### src/rtl/tpi_hs_port_if.sv
// CPU bus, parallel ports and drive handshake signals of the tpi_hs_port block.
interface tpi_hs_port_if #(
  parameter int unsigned PA_W = 8,
  parameter int unsigned PB_W = 2,
  parameter int unsigned PC_W = 2
);
  logic            _cs;
  logic            _write;
  logic [2:0]      rs;
  logic [7:0]      data_in;
  logic [7:0]      data_out;
  logic            data_oe;
  logic [PA_W-1:0] pa_in;
  logic [PA_W-1:0] pa_out;
  logic [PA_W-1:0] pa_oe;
  logic [PB_W-1:0] pb_in;
  logic [PB_W-1:0] pb_out;
  logic [PB_W-1:0] pb_oe;
  logic [PC_W-1:0] pc_in;
  logic [PC_W-1:0] pc_out;
  logic [PC_W-1:0] pc_oe;
  logic            dav_n;
  logic            ack_n;
  logic            hs_busy;

  modport slave (
    input  _cs, _write, rs, data_in, pa_in, pb_in, pc_in, ack_n,
    output data_out, data_oe, pa_out, pa_oe, pb_out, pb_oe, pc_out, pc_oe,
           dav_n, hs_busy
  );

  modport master (
    output _cs, _write, rs, data_in, pa_in, pb_in, pc_in, ack_n,
    input  data_out, data_oe, pa_out, pa_oe, pb_out, pb_oe, pc_out, pc_oe,
           dav_n, hs_busy
  );
endinterface

### src/rtl/tpi_hs_port.sv
// Triple parallel port with a DAV/ACK output handshake engine driving port A.
module tpi_hs_port #(
  parameter int unsigned PA_W = 8,
  parameter int unsigned PB_W = 2,
  parameter int unsigned PC_W = 2,
  parameter int unsigned TMO  = 255
) (
  input  logic               clock,
  input  logic               _reset,
  tpi_hs_port_if.slave       port_if
);

  localparam int unsigned REG_W  = 8;
  localparam int unsigned CNT_W  = 16;
  localparam int unsigned PC_LSB = REG_W - PC_W;
  localparam logic [REG_W-1:0] MASK_A = REG_W'((16'd1 << PA_W) - 16'd1);
  localparam logic [REG_W-1:0] MASK_B = REG_W'((16'd1 << PB_W) - 16'd1);
  localparam logic [REG_W-1:0] MASK_C = REG_W'(~((16'd1 << PC_LSB) - 16'd1));
  localparam logic [CNT_W-1:0] TMO_LOAD = CNT_W'(TMO - 1);

  typedef enum logic [1:0] {
    ST_IDLE    = 2'd0,
    ST_SETUP   = 2'd1,
    ST_WAIT_LO = 2'd2,
    ST_WAIT_HI = 2'd3
  } state_t;

  state_t           state_q, state_d;
  logic [CNT_W-1:0] cnt_q, cnt_d;

  logic             cs_prev_q;
  logic             ack_m_q, ack_s_q;

  logic [REG_W-1:0] pa_q, pa_d, pb_q, pb_d, pc_q, pc_d;
  logic [REG_W-1:0] ddra_q, ddra_d, ddrb_q, ddrb_d, ddrc_q, ddrc_d;
  logic             en_q, en_d, done_q, done_d, tmoerr_q, tmoerr_d;
  logic [REG_W-1:0] hsdata_q, hsdata_d;

  logic             dav_n_q, hs_busy_q;
  logic [REG_W-1:0] data_out_q;
  logic             data_oe_q;
  logic [PA_W-1:0]  pa_out_q, pa_oe_q;
  logic [PB_W-1:0]  pb_out_q, pb_oe_q;
  logic [PC_W-1:0]  pc_out_q, pc_oe_q;

  logic             access_c, wr_c, rd_c, busy_c, ovr_c, hs_start_c;
  logic             set_done_c, set_tmo_c;
  logic [REG_W-1:0] pin_a_c, pin_b_c, pin_c_c, read_c;

  // Access strobe: first clock of each _cs assertion.
  always_comb begin
    access_c   = 1'b0;
    access_c   = cs_prev_q && !port_if._cs;
    wr_c       = access_c && !port_if._write;
    rd_c       = access_c && port_if._write;
    busy_c     = (state_q != ST_IDLE);
    ovr_c      = en_q && busy_c;
    hs_start_c = wr_c && (port_if.rs == 3'd7) && en_q && !busy_c;
  end

  // Handshake FSM next-state, timeout counter and sticky-flag set requests.
  always_comb begin
    state_d    = state_q;
    cnt_d      = cnt_q;
    set_done_c = 1'b0;
    set_tmo_c  = 1'b0;
    case (state_q)
      ST_IDLE: begin
        cnt_d = '0;
        if (hs_start_c) state_d = ST_SETUP;
      end
      ST_SETUP: begin
        state_d = ST_WAIT_LO;
        cnt_d   = TMO_LOAD;
      end
      ST_WAIT_LO: begin
        if (!ack_s_q) begin
          state_d = ST_WAIT_HI;
          cnt_d   = TMO_LOAD;
        end else if (cnt_q == '0) begin
          state_d   = ST_IDLE;
          set_tmo_c = 1'b1;
        end else begin
          cnt_d = cnt_q - CNT_W'(1);
        end
      end
      ST_WAIT_HI: begin
        if (ack_s_q) begin
          state_d    = ST_IDLE;
          cnt_d      = '0;
          set_done_c = 1'b1;
        end else if (cnt_q == '0) begin
          state_d   = ST_IDLE;
          set_tmo_c = 1'b1;
        end else begin
          cnt_d = cnt_q - CNT_W'(1);
        end
      end
      default: state_d = ST_IDLE;
    endcase
    // Clearing EN mid-transfer abandons it without touching the flags.
    if (busy_c && !en_q) begin
      state_d    = ST_IDLE;
      cnt_d      = '0;
      set_done_c = 1'b0;
      set_tmo_c  = 1'b0;
    end
  end

  // Register file write decode; FSM flag sets win over write-one-to-clear.
  always_comb begin
    pa_d     = pa_q;
    pb_d     = pb_q;
    pc_d     = pc_q;
    ddra_d   = ddra_q;
    ddrb_d   = ddrb_q;
    ddrc_d   = ddrc_q;
    en_d     = en_q;
    done_d   = done_q;
    tmoerr_d = tmoerr_q;
    hsdata_d = hsdata_q;
    if (wr_c) begin
      case (port_if.rs)
        3'd0: pa_d   = port_if.data_in & MASK_A;
        3'd1: pb_d   = port_if.data_in & MASK_B;
        3'd2: pc_d   = port_if.data_in & MASK_C;
        3'd3: ddra_d = port_if.data_in & MASK_A;
        3'd4: ddrb_d = port_if.data_in & MASK_B;
        3'd5: ddrc_d = port_if.data_in & MASK_C;
        3'd6: begin
          en_d = port_if.data_in[0];
          if (port_if.data_in[1]) done_d   = 1'b0;
          if (port_if.data_in[2]) tmoerr_d = 1'b0;
        end
        3'd7: if (!busy_c) hsdata_d = port_if.data_in;
        default: ;
      endcase
    end
    if (set_done_c) done_d   = 1'b1;
    if (set_tmo_c)  tmoerr_d = 1'b1;
  end

  // Read mux: pins for input bits, latch for output bits.
  always_comb begin
    pin_a_c = REG_W'(port_if.pa_in);
    pin_b_c = REG_W'(port_if.pb_in);
    pin_c_c = REG_W'(port_if.pc_in) << PC_LSB;
    read_c  = '0;
    case (port_if.rs)
      3'd0: read_c = (pin_a_c & ~ddra_q) | (pa_q & ddra_q);
      3'd1: read_c = (pin_b_c & ~ddrb_q) | (pb_q & ddrb_q);
      3'd2: read_c = (pin_c_c & ~ddrc_q) | (pc_q & ddrc_q);
      3'd3: read_c = ddra_q;
      3'd4: read_c = ddrb_q;
      3'd5: read_c = ddrc_q;
      3'd6: read_c = {busy_c, 4'b0000, tmoerr_q, done_q, en_q};
      3'd7: read_c = (en_q && !busy_c) ? pin_a_c : hsdata_q;
      default: ;
    endcase
  end

  // State, registers, synchroniser and registered outputs.
  always_ff @(posedge clock or negedge _reset) begin
    if (!_reset) begin
      state_q    <= ST_IDLE;
      cnt_q      <= '0;
      cs_prev_q  <= 1'b1;
      ack_m_q    <= 1'b1;
      ack_s_q    <= 1'b1;
      pa_q       <= '0;
      pb_q       <= '0;
      pc_q       <= '0;
      ddra_q     <= '0;
      ddrb_q     <= '0;
      ddrc_q     <= '0;
      en_q       <= 1'b0;
      done_q     <= 1'b0;
      tmoerr_q   <= 1'b0;
      hsdata_q   <= '0;
      dav_n_q    <= 1'b1;
      hs_busy_q  <= 1'b0;
      data_out_q <= '0;
      data_oe_q  <= 1'b0;
      pa_out_q   <= '0;
      pa_oe_q    <= '0;
      pb_out_q   <= '0;
      pb_oe_q    <= '0;
      pc_out_q   <= '0;
      pc_oe_q    <= '0;
    end else begin
      state_q    <= state_d;
      cnt_q      <= cnt_d;
      cs_prev_q  <= port_if._cs;
      ack_m_q    <= port_if.ack_n;
      ack_s_q    <= ack_m_q;
      pa_q       <= pa_d;
      pb_q       <= pb_d;
      pc_q       <= pc_d;
      ddra_q     <= ddra_d;
      ddrb_q     <= ddrb_d;
      ddrc_q     <= ddrc_d;
      en_q       <= en_d;
      done_q     <= done_d;
      tmoerr_q   <= tmoerr_d;
      hsdata_q   <= hsdata_d;
      dav_n_q    <= (state_d != ST_WAIT_LO);
      hs_busy_q  <= (state_d != ST_IDLE);
      if (rd_c) data_out_q <= read_c;
      if (rd_c)             data_oe_q <= 1'b1;
      else if (port_if._cs) data_oe_q <= 1'b0;
      pa_out_q   <= ovr_c ? hsdata_q[PA_W-1:0] : pa_q[PA_W-1:0];
      pa_oe_q    <= ovr_c ? {PA_W{1'b1}} : ddra_q[PA_W-1:0];
      pb_out_q   <= pb_q[PB_W-1:0];
      pb_oe_q    <= ddrb_q[PB_W-1:0];
      pc_out_q   <= pc_q[REG_W-1:PC_LSB];
      pc_oe_q    <= ddrc_q[REG_W-1:PC_LSB];
    end
  end

  assign port_if.data_out = data_out_q;
  assign port_if.data_oe  = data_oe_q;
  assign port_if.pa_out   = pa_out_q;
  assign port_if.pa_oe    = pa_oe_q;
  assign port_if.pb_out   = pb_out_q;
  assign port_if.pb_oe    = pb_oe_q;
  assign port_if.pc_out   = pc_out_q;
  assign port_if.pc_oe    = pc_oe_q;
  assign port_if.dav_n    = dav_n_q;
  assign port_if.hs_busy  = hs_busy_q;

endmodule
### src/flat_wrapper.sv
// flat-port wrapper written by rule: the top's interface ports become plain ports
module tpi_hs_port_flat 
#(
  parameter int unsigned PA_W = 8,
  parameter int unsigned PB_W = 2,
  parameter int unsigned PC_W = 2,
  parameter int unsigned TMO  = 255
)
  (clock, _reset, port_if__cs, port_if__write, port_if_rs, port_if_data_in, port_if_pa_in, port_if_pb_in, port_if_pc_in, port_if_ack_n, port_if_data_out, port_if_data_oe, port_if_pa_out, port_if_pa_oe, port_if_pb_out, port_if_pb_oe, port_if_pc_out, port_if_pc_oe, port_if_dav_n, port_if_hs_busy);
  tpi_hs_port_if #(.PA_W(PA_W), .PB_W(PB_W), .PC_W(PC_W)) port_if_i ();
  input  logic clock;
  input  logic _reset;
  input wire logic [$bits(port_if_i._cs)-1:0] port_if__cs;
  input wire logic [$bits(port_if_i._write)-1:0] port_if__write;
  input wire logic [$bits(port_if_i.rs)-1:0] port_if_rs;
  input wire logic [$bits(port_if_i.data_in)-1:0] port_if_data_in;
  input wire logic [$bits(port_if_i.pa_in)-1:0] port_if_pa_in;
  input wire logic [$bits(port_if_i.pb_in)-1:0] port_if_pb_in;
  input wire logic [$bits(port_if_i.pc_in)-1:0] port_if_pc_in;
  input wire logic [$bits(port_if_i.ack_n)-1:0] port_if_ack_n;
  output wire logic [$bits(port_if_i.data_out)-1:0] port_if_data_out;
  output wire logic [$bits(port_if_i.data_oe)-1:0] port_if_data_oe;
  output wire logic [$bits(port_if_i.pa_out)-1:0] port_if_pa_out;
  output wire logic [$bits(port_if_i.pa_oe)-1:0] port_if_pa_oe;
  output wire logic [$bits(port_if_i.pb_out)-1:0] port_if_pb_out;
  output wire logic [$bits(port_if_i.pb_oe)-1:0] port_if_pb_oe;
  output wire logic [$bits(port_if_i.pc_out)-1:0] port_if_pc_out;
  output wire logic [$bits(port_if_i.pc_oe)-1:0] port_if_pc_oe;
  output wire logic [$bits(port_if_i.dav_n)-1:0] port_if_dav_n;
  output wire logic [$bits(port_if_i.hs_busy)-1:0] port_if_hs_busy;
  assign port_if_i._cs = port_if__cs;
  assign port_if_i._write = port_if__write;
  assign port_if_i.rs = port_if_rs;
  assign port_if_i.data_in = port_if_data_in;
  assign port_if_i.pa_in = port_if_pa_in;
  assign port_if_i.pb_in = port_if_pb_in;
  assign port_if_i.pc_in = port_if_pc_in;
  assign port_if_i.ack_n = port_if_ack_n;
  assign port_if_data_out = port_if_i.data_out;
  assign port_if_data_oe = port_if_i.data_oe;
  assign port_if_pa_out = port_if_i.pa_out;
  assign port_if_pa_oe = port_if_i.pa_oe;
  assign port_if_pb_out = port_if_i.pb_out;
  assign port_if_pb_oe = port_if_i.pb_oe;
  assign port_if_pc_out = port_if_i.pc_out;
  assign port_if_pc_oe = port_if_i.pc_oe;
  assign port_if_dav_n = port_if_i.dav_n;
  assign port_if_hs_busy = port_if_i.hs_busy;
  tpi_hs_port #(.PA_W(PA_W), .PB_W(PB_W), .PC_W(PC_W), .TMO(TMO)) u_core (.clock(clock), ._reset(_reset), .port_if(port_if_i));
endmodule
### config.mk
export PLATFORM = asap7
export DESIGN_NAME = tpi_hs_port_flat
export DESIGN_NICKNAME = d
export VERILOG_FILES = /design/src/rtl/tpi_hs_port_if.sv /design/src/rtl/tpi_hs_port.sv /design/src/flat_wrapper.sv
export SDC_FILE = /design/constraint.sdc
export NUM_CORES = 1
export LEC_CHECK = 0
export ABC_CLOCK_PERIOD_IN_PS = 335
export BUFFER_PORTS_ARGS = -buffer_cell BUFx2_ASAP7_75t_R
export CAP_MARGIN = 20
export CORE_MARGIN = 1
export CORE_UTILIZATION = 60
export CORNER = TC
export CTS_BUF_LIST = BUFx8_ASAP7_75t_R
export DETAILED_ROUTE_END_ITERATION = 7
export MAX_ROUTING_LAYER = M5
export PLACE_DENSITY = 0.83
export SYNTH_ARGS = -nofsm -noshare
export SYNTH_HDL_FRONTEND = slang
export SYNTH_SLANG_ARGS = --single-unit
### constraint.sdc
# times in ps, capacitances in fF
create_clock -name clock -period 335 [get_ports clock]
set_clock_uncertainty 20 [all_clocks]
set_input_delay 67 -clock clock [delete_from_list [all_inputs] [get_ports clock]]
set_output_delay 67 -clock clock [all_outputs]
set_load 1 [all_outputs]
==> impl_metrics.tcl, run 1 <==
set metrics [dict create \
    power.internal_w 0.0005702 \
    track_usage 0.1288 \
    worst_pin_slew_ps 148.0 \
    yosysWarnings 1 \
    power_frac_clock 0.247 \
    final_layout_size_suffix_gt1_frac 0.2838 \
    wl_um 1226 \
    die_w_um 12.52 \
    clkTransAtPathRegs_ps 17 \
    core_region_area_um2 107.5 \
    rows 38 \
    ant_nets 0 \
    max_freq_mhz 3442 \
    slew_headroom 0.5376 \
    setup_tns_ps 0 \
    rr_endpoint "u_core.cnt_q[14]" \
    stdcell_count 682 \
    setup.worst_path.class "flop to flop" \
    synthArstFlopShare 1.000 \
    ir_drop_mv 5.585 \
    cellPowerDensity_mw_per_mm2 10630 \
    reg2reg_from "u_core.cnt_q[0]" \
    maxSlewViolCount 0 \
    final_cell_mix "91 x DFFASRHQNx1, 91 x TIEHIx1, 67 x INVx1" \
    cts_tree "done" \
    root_buffer "BUFx8" \
    start_util 0.6183 \
    synth_cell_types 42 \
    die_h_um 12.52 \
    endpoint_kind "flop" \
    vias 4469 \
    maxCapViolCount 0 \
    critPathMaxStageDelay_ps 77 \
    postPlaceCellArea_um2 76.28 \
    place_inst 665 \
    nets 630 \
    worstSetupStartpointType "flop" \
    syn_avg_cell_area_um2 0.1497 \
    synth_seq_cells 91 \
    first_iter_violations 87 \
    worstPathRequired_ps 352 \
    switching_share 0.3158 \
    cts_num_sinks 91 \
    hold_class "input pin to async pin" \
    first_global_vias 4011 \
    pwr-share-comb 0.265 \
    detail_route.wl_per_cell_um 1.798 \
    grt_pass1_wl_um 1943 \
    h-tree-depth 3 \
    antenna_cells 0 \
    stdcell_area_um2 78.41 \
    ctsResizeCount 0 \
    drc_errors 0 \
    postCtsSetupRepairBufs 0 \
    slowest_stage "DFFASRHQNx1" \
    pwr-share-seq 0.488 \
    synth_top_flop_cell "DFFASRHQNx1" \
    cts_buffer_depth 2 \
    path_cells "AND5x2, AND2x4, AND4x2, XNOR2x1, AND2x2" \
    synth_cells 444 \
    ioPinCount 63 \
    netlist_area_um2 66.46 \
    final.period_utilization 0.8672 \
    drtPass1Iterations 4 \
    status "completed" \
    grt_start_max_net_pins 45 \
    worst-path-max-fanout 6 \
    rsz0062_at_grt "no" \
    dp_hpwl_um 932.6 \
    crit_buf_inv 0 \
    ys_seq_area_frac 0.5191 \
    rrSetupSlack_ps 44 \
    die-area_um2 156.9 \
    setup_violations 0 \
    clk_latency_ps 55 \
    crit_family "simple AND/OR/NAND/NOR gates" \
    switchingPower_w 0.0002632 \
    hold_viol_final 0 \
    cp.arrival_ps 307 \
    viasPerCell 6.553 \
    portBuffers 62 \
    cts_made_buffers 9 \
    period_needed_ps 290.5 \
    reg2reg_depth 5 \
    hold_buffers 2 \
    leakage_nw 53.79 \
    grt-ovfl-total 0 \
    gp_congestion 0.7057 \
    syn2layout_area_growth_pct 17.99 \
]
## logic make-up after synthesis
logic type	Yosys count	synth area share
AOI/OAI and AO/OA	112	0.1773
xor gates and xnor gates	10	0.02435
buffers and inverters	84	0.07240
DFF	91	0.5191
other	1	0.0006582
and+or+nand+nor	146	0.2062
## state kept, by name, indices dropped and copies added, names as in the netlist, 2 cells and up
register,flops
u_core.cnt_q,16
u_core.ddra_q,8
u_core.hsdata_q,8
u_core.pa_q,8
u_core.port_if.data_out,8
u_core.port_if.pa_oe,8
u_core.port_if.pa_out,8
u_core.ddrb_q,2
u_core.ddrc_q,2
u_core.pb_q,2
u_core.pc_q,2
u_core.port_if.pb_oe,2
u_core.port_if.pb_out,2
u_core.port_if.pc_oe,2
u_core.port_if.pc_out,2
u_core.state_q,2
## cells in the mapped netlist (2+ instances only)
library cell	count	area (um2)
AND5x1	3	0.3499
OA211x2	14	1.633
AND2x2	11	0.9623
OR5x1	2	0.2333
OR2x2	3	0.2624
OR3x1	20	1.750
OA21x2	30	3.062
NAND2x2	2	0.2916
BUFx4f	3	0.3499
BUFx3	5	0.4374
NOR2x1	31	2.712
XOR2x2	3	0.4811
NOR2x2	2	0.2916
XNOR2x2	6	0.9623
NAND2x1	34	2.974
DFFASRHQNx1	91	34.50
OAI21x1	5	0.5832
OR4x1	7	0.7144
AND3x1	21	1.837
AOI21x1	6	0.6998
AO21x1	43	3.762
BUFx6f	3	0.4374
AOI22x1	5	0.7290
OA22x2	2	0.2916
AND3x2	2	0.2041
INVx1	66	2.887
AOI211x1	3	0.5249
OR2x4	3	0.3499
BUFx2	5	0.3645
## per-stage QoR
step	power, W	hold slack, ps	util	worst slack, ps
after floorplan	0.0005665	20.33	-	59.49
after global routing	0.0008598	7.245	0.7295	40.93
after CTS	0.0008346	8.325	0.7295	46.37
final	0.0008334	8.778	0.7295	44.47
after global placement	0.0006290	26.96	0.7097	38.30
after detailed placement	0.0006329	27.20	0.7097	33.52
## power by group through the flow
stage	clock network, W	registers [W]	logic [W]
after floorplan	0	0.000404	0.000162
after global placement	0	0.000412	0.000217
after detailed placement	0	0.000413	0.000220
after CTS	0.000207	0.000406	0.000221
after global routing	0.000217	0.000410	0.000233
final	0.000206	0.000407	0.000221
## layout make-up
class	count	area, um2
clock buffers	9	1.575
tie cells	91	3.980
flip-flops and latches	91	34.50
fillers	574	29.07
well taps	76	2.216
inverters	67	2.960
multi-input cells	268	27.10
repair buffers	74	5.672
clock inverters	6	0.4082
## worst max-delay path by stage
stage | from | endpoint | slack [ps] | depth (start not counted)
floorplan | u_core.cnt_q[0] | u_core.cnt_q[14] | 59 | 5
global placement | port_if_rs[1] | u_core.hsdata_q[6] | 38 | 6
detailed placement | port_if_rs[0] | u_core.port_if.data_out[2] | 34 | 6
CTS | u_core.cnt_q[0] | u_core.cnt_q[14] | 46 | 5
global route | u_core.cnt_q[0] | u_core.cnt_q[14] | 41 | 5
finish | u_core.cnt_q[0] | u_core.cnt_q[14] | 44 | 5
## per-layer routing
layer  vias up  wire length (um)  GRT usage
M7           -                 0          -
M6           0                 0          -
M5           0                46    0.03743
M4          51               139    0.02500
M3         341               630     0.2018
M2        2384               410     0.2213
M1        1693                 -          -
Note: power is estimated with default switching activity, not from simulation.
==> run 2: changes to the inputs <==
Settings changed: ABC_AREA set to 1, CORE_MARGIN 1 to 0.75, CTS_CLUSTER_DIAMETER set to 8.
==> run 2 against run 1 <==
Effect of this change: via count up 4.2%; maximum frequency decreased by 1.8%; highest routed layer unchanged; first-iteration DRC count rose by 98%; global-route usage is 1.1 points higher; largest power group unchanged; routed wire length grew 0.73%; clock power up 9.7%; largest cell class unchanged.
==> impl_metrics.tcl, run 2 <==
set metrics [dict create \
    status "completed" \
    worstSetupStartpointType "flop" \
    yosysTopAreaCell "DFFASRHQNx1" \
    wl_um 1235 \
    worst_pin_slew_ps 135.5 \
    synthTopCellsByCount "91 x DFFASRHQNx1, 83 x INVx1, 81 x AO21x1, 62 x NOR2x1, 38 x NAND2x1" \
    final_layout_size_suffix_gt1_frac 0.1863 \
    drc_errors 0 \
    wl_m2_um 459 \
    rrSetupSlack_ps 39 \
    max_freq_mhz 3381 \
    nets 678 \
    leakage_nw 54.89 \
    reg2reg_depth 7 \
    synth.most_common_cell "DFFASRHQNx1" \
    synth_top_flop_cell "DFFASRHQNx1" \
    synth.top_cell.area_share 0.5014 \
    cp.arrival_ps 313 \
    regMostFlops "u_core.cnt_q" \
    maxCapViolCount 0 \
    antenna_cells 0 \
    wl_m4_um 132 \
    die_w_um 12.21 \
    hold_buffers 2 \
    synth_compound_area_frac 0.2157 \
    synthArstFlopShare 1.000 \
    portBuffers 62 \
    h-tree-depth 3 \
    dp_hpwl_um 954.6 \
    slowest_stage "DFFASRHQNx1" \
    yosysWarnings 1 \
    yosys-top-cells-area "DFFASRHQNx1 50%, AO21x1 10%, NOR2x1 7.9%, INVx1 5.3%, NAND2x1 4.8%" \
    worst-path-max-fanout 6 \
    crit_buf_inv 0 \
    reg2reg_from "u_core.cnt_q[4]" \
    setup_violations 0 \
    synth_cells 485 \
    setup_tns_ps 0 \
    viasPerCell 6.351 \
    first_iter_violations 172 \
    rr_endpoint "u_core.cnt_q[4]" \
    cts_buffer_depth 2 \
    cts_num_sinks 91 \
    gp_congestion 0.6439 \
    grt_start_max_net_pins 40 \
    rsz0062_at_grt "no" \
    die-area_um2 149.0 \
    detail_route.wl_per_cell_um 1.685 \
    postCtsSetupRepairBufs 0 \
    ant_nets 0 \
    path_common_cell "NOR2x1" \
    core_region_area_um2 112.6 \
    final_cell_mix "91 x DFFASRHQNx1, 91 x TIEHIx1, 85 x INVx1" \
    worstPathRequired_ps 352 \
    synth_cell_types 31 \
    clk_latency_ps 54 \
    period_needed_ps 295.8 \
    setup.worst_path.class "flop to flop" \
    final.period_utilization 0.8828 \
    synth_xor_area_frac 0.009324 \
    n_fill_cell 593 \
    grt_pass1_wl_um 2075 \
    cts_made_buffers 9 \
    slew_headroom 0.5765 \
    cts_tree "done" \
    ioPinCount 63 \
    finalPower_w 0.0008253 \
    netlist_area_um2 68.80 \
    crit_family "simple AND/OR/NAND/NOR gates" \
    syn_avg_cell_area_um2 0.1419 \
    syn2layout_area_growth_pct 19.16 \
    hold_viol_final 0 \
    vias 4655 \
    cellPowerDensity_mw_per_mm2 10070 \
    ctsResizeCount 0 \
    clkTransAtPathRegs_ps 17 \
    m3_length_um 612 \
    track_usage 0.1396 \
    first_global_vias 4368 \
    root_buffer "BUFx8" \
    hold_class "input pin to async pin" \
    critPathMaxStageDelay_ps 82 \
    start_util 0.6111 \
    largest_reg_flops 16 \
    drtPass1Iterations 4 \
    synth_seq_cells 91 \
    path_cells "NAND2x2, NOR2x1, AND2x2, AO21x1, NOR2x1, NAND2x1, AOI21x1" \
    die_h_um 12.21 \
    synth-simple-area-share 0.1952 \
    grt-ovfl-total 0 \
    ir_drop_mv 6.915 \
    maxSlewViolCount 0 \
    endpoint_kind "flop" \
    synth-adder-area-share 0 \
    synth_comb_area_leader "compound AO/OA/AOI/OAI gates" \
    ys_seq_area_frac 0.5014 \
    rows 39 \
]
-- run 2: worst max path at each step --
stage                     slack (ps)                to  cells after the start        startpoint
after floorplan                   54   u_core.cnt_q[1]                      7  u_core.cnt_q[11]
after global placement            39  u_core.ddra_q[1]                      6     port_if_rs[2]
after detailed placement          32  u_core.ddra_q[1]                      6     port_if_rs[2]
after CTS                         41   u_core.cnt_q[7]                      7   u_core.cnt_q[4]
after global routing              29   u_core.cnt_q[3]                      7   u_core.cnt_q[9]
final                             39   u_core.cnt_q[4]                      7   u_core.cnt_q[4]
-- run 2: worst reg2reg max path, stage by stage (launching register included) --
cell and delay, ps:
DFFASRHQNx1 82, NAND2x2 32, NOR2x1 23, AND2x2 26
AO21x1 25, NOR2x1 37, NAND2x1 20, AOI21x1 14
-- run 2: kinds of logic after synthesis --
group,Yosys count
and+or+nand+nor,144
AOI/OAI and AO/OA,142
other,1
buffers and inverters,103
DFF,91
xor gates and xnor gates,4
-- run 2: per-stage QoR --
step / worst slack, ps / hold WS, ps / util / area [um2] / cells
after global placement: 38.86 / 27.05 / 0.7067 / 79.56 / 715
after global routing: 28.82 / 3.760 / 0.7282 / 81.98 / 733
after CTS: 40.94 / 6.504 / 0.7282 / 81.98 / 733
after detailed placement: 32.41 / 27.64 / 0.7067 / 79.56 / 715
after floorplan: 53.80 / 20.33 / - / 72.74 / 575
final: 39.25 / 2.557 / 0.7282 / 81.98 / 733
-- run 2: layout make-up --
| cell class | count | area [um2] | share of cell area |
|---|---|---|---|
| Sequential cell | 91 | 34.50 | 0.4208 |
| Multi-Input combinational cell | 290 | 28.91 | 0.3527 |
| Timing Repair Buffer | 79 | 6.109 | 0.07452 |
| Tie cell | 91 | 3.980 | 0.04855 |
| Inverter | 88 | 3.937 | 0.04802 |
| Tap cell | 78 | 2.274 | 0.02774 |
| Clock buffer | 11 | 1.925 | 0.02348 |
| Clock inverter | 5 | 0.3499 | 0.004268 |
-- run 2: report_power, final --
| group | switching [W] | internal (W) | total, W |
|---|---|---|---|
| logic | 0.000119 | 0.000101 | 0.000221 |
| registers | 0.0000440 | 0.000335 | 0.000379 |
| clock network | 0.000109 | 0.000117 | 0.000226 |
| total | 0.000272 | 0.000553 | 0.000825 |
-- run 2: metal layers --
layer / track usage / up-vias / share of wire
M7: - / - / 0
M6: - / 0 / 0
M5: 0.02438 / 0 / 0.024
M4: 0.02594 / 40 / 0.11
M3: 0.2101 / 286 / 0.50
M2: 0.2676 / 2548 / 0.37
M1: - / 1781 / -
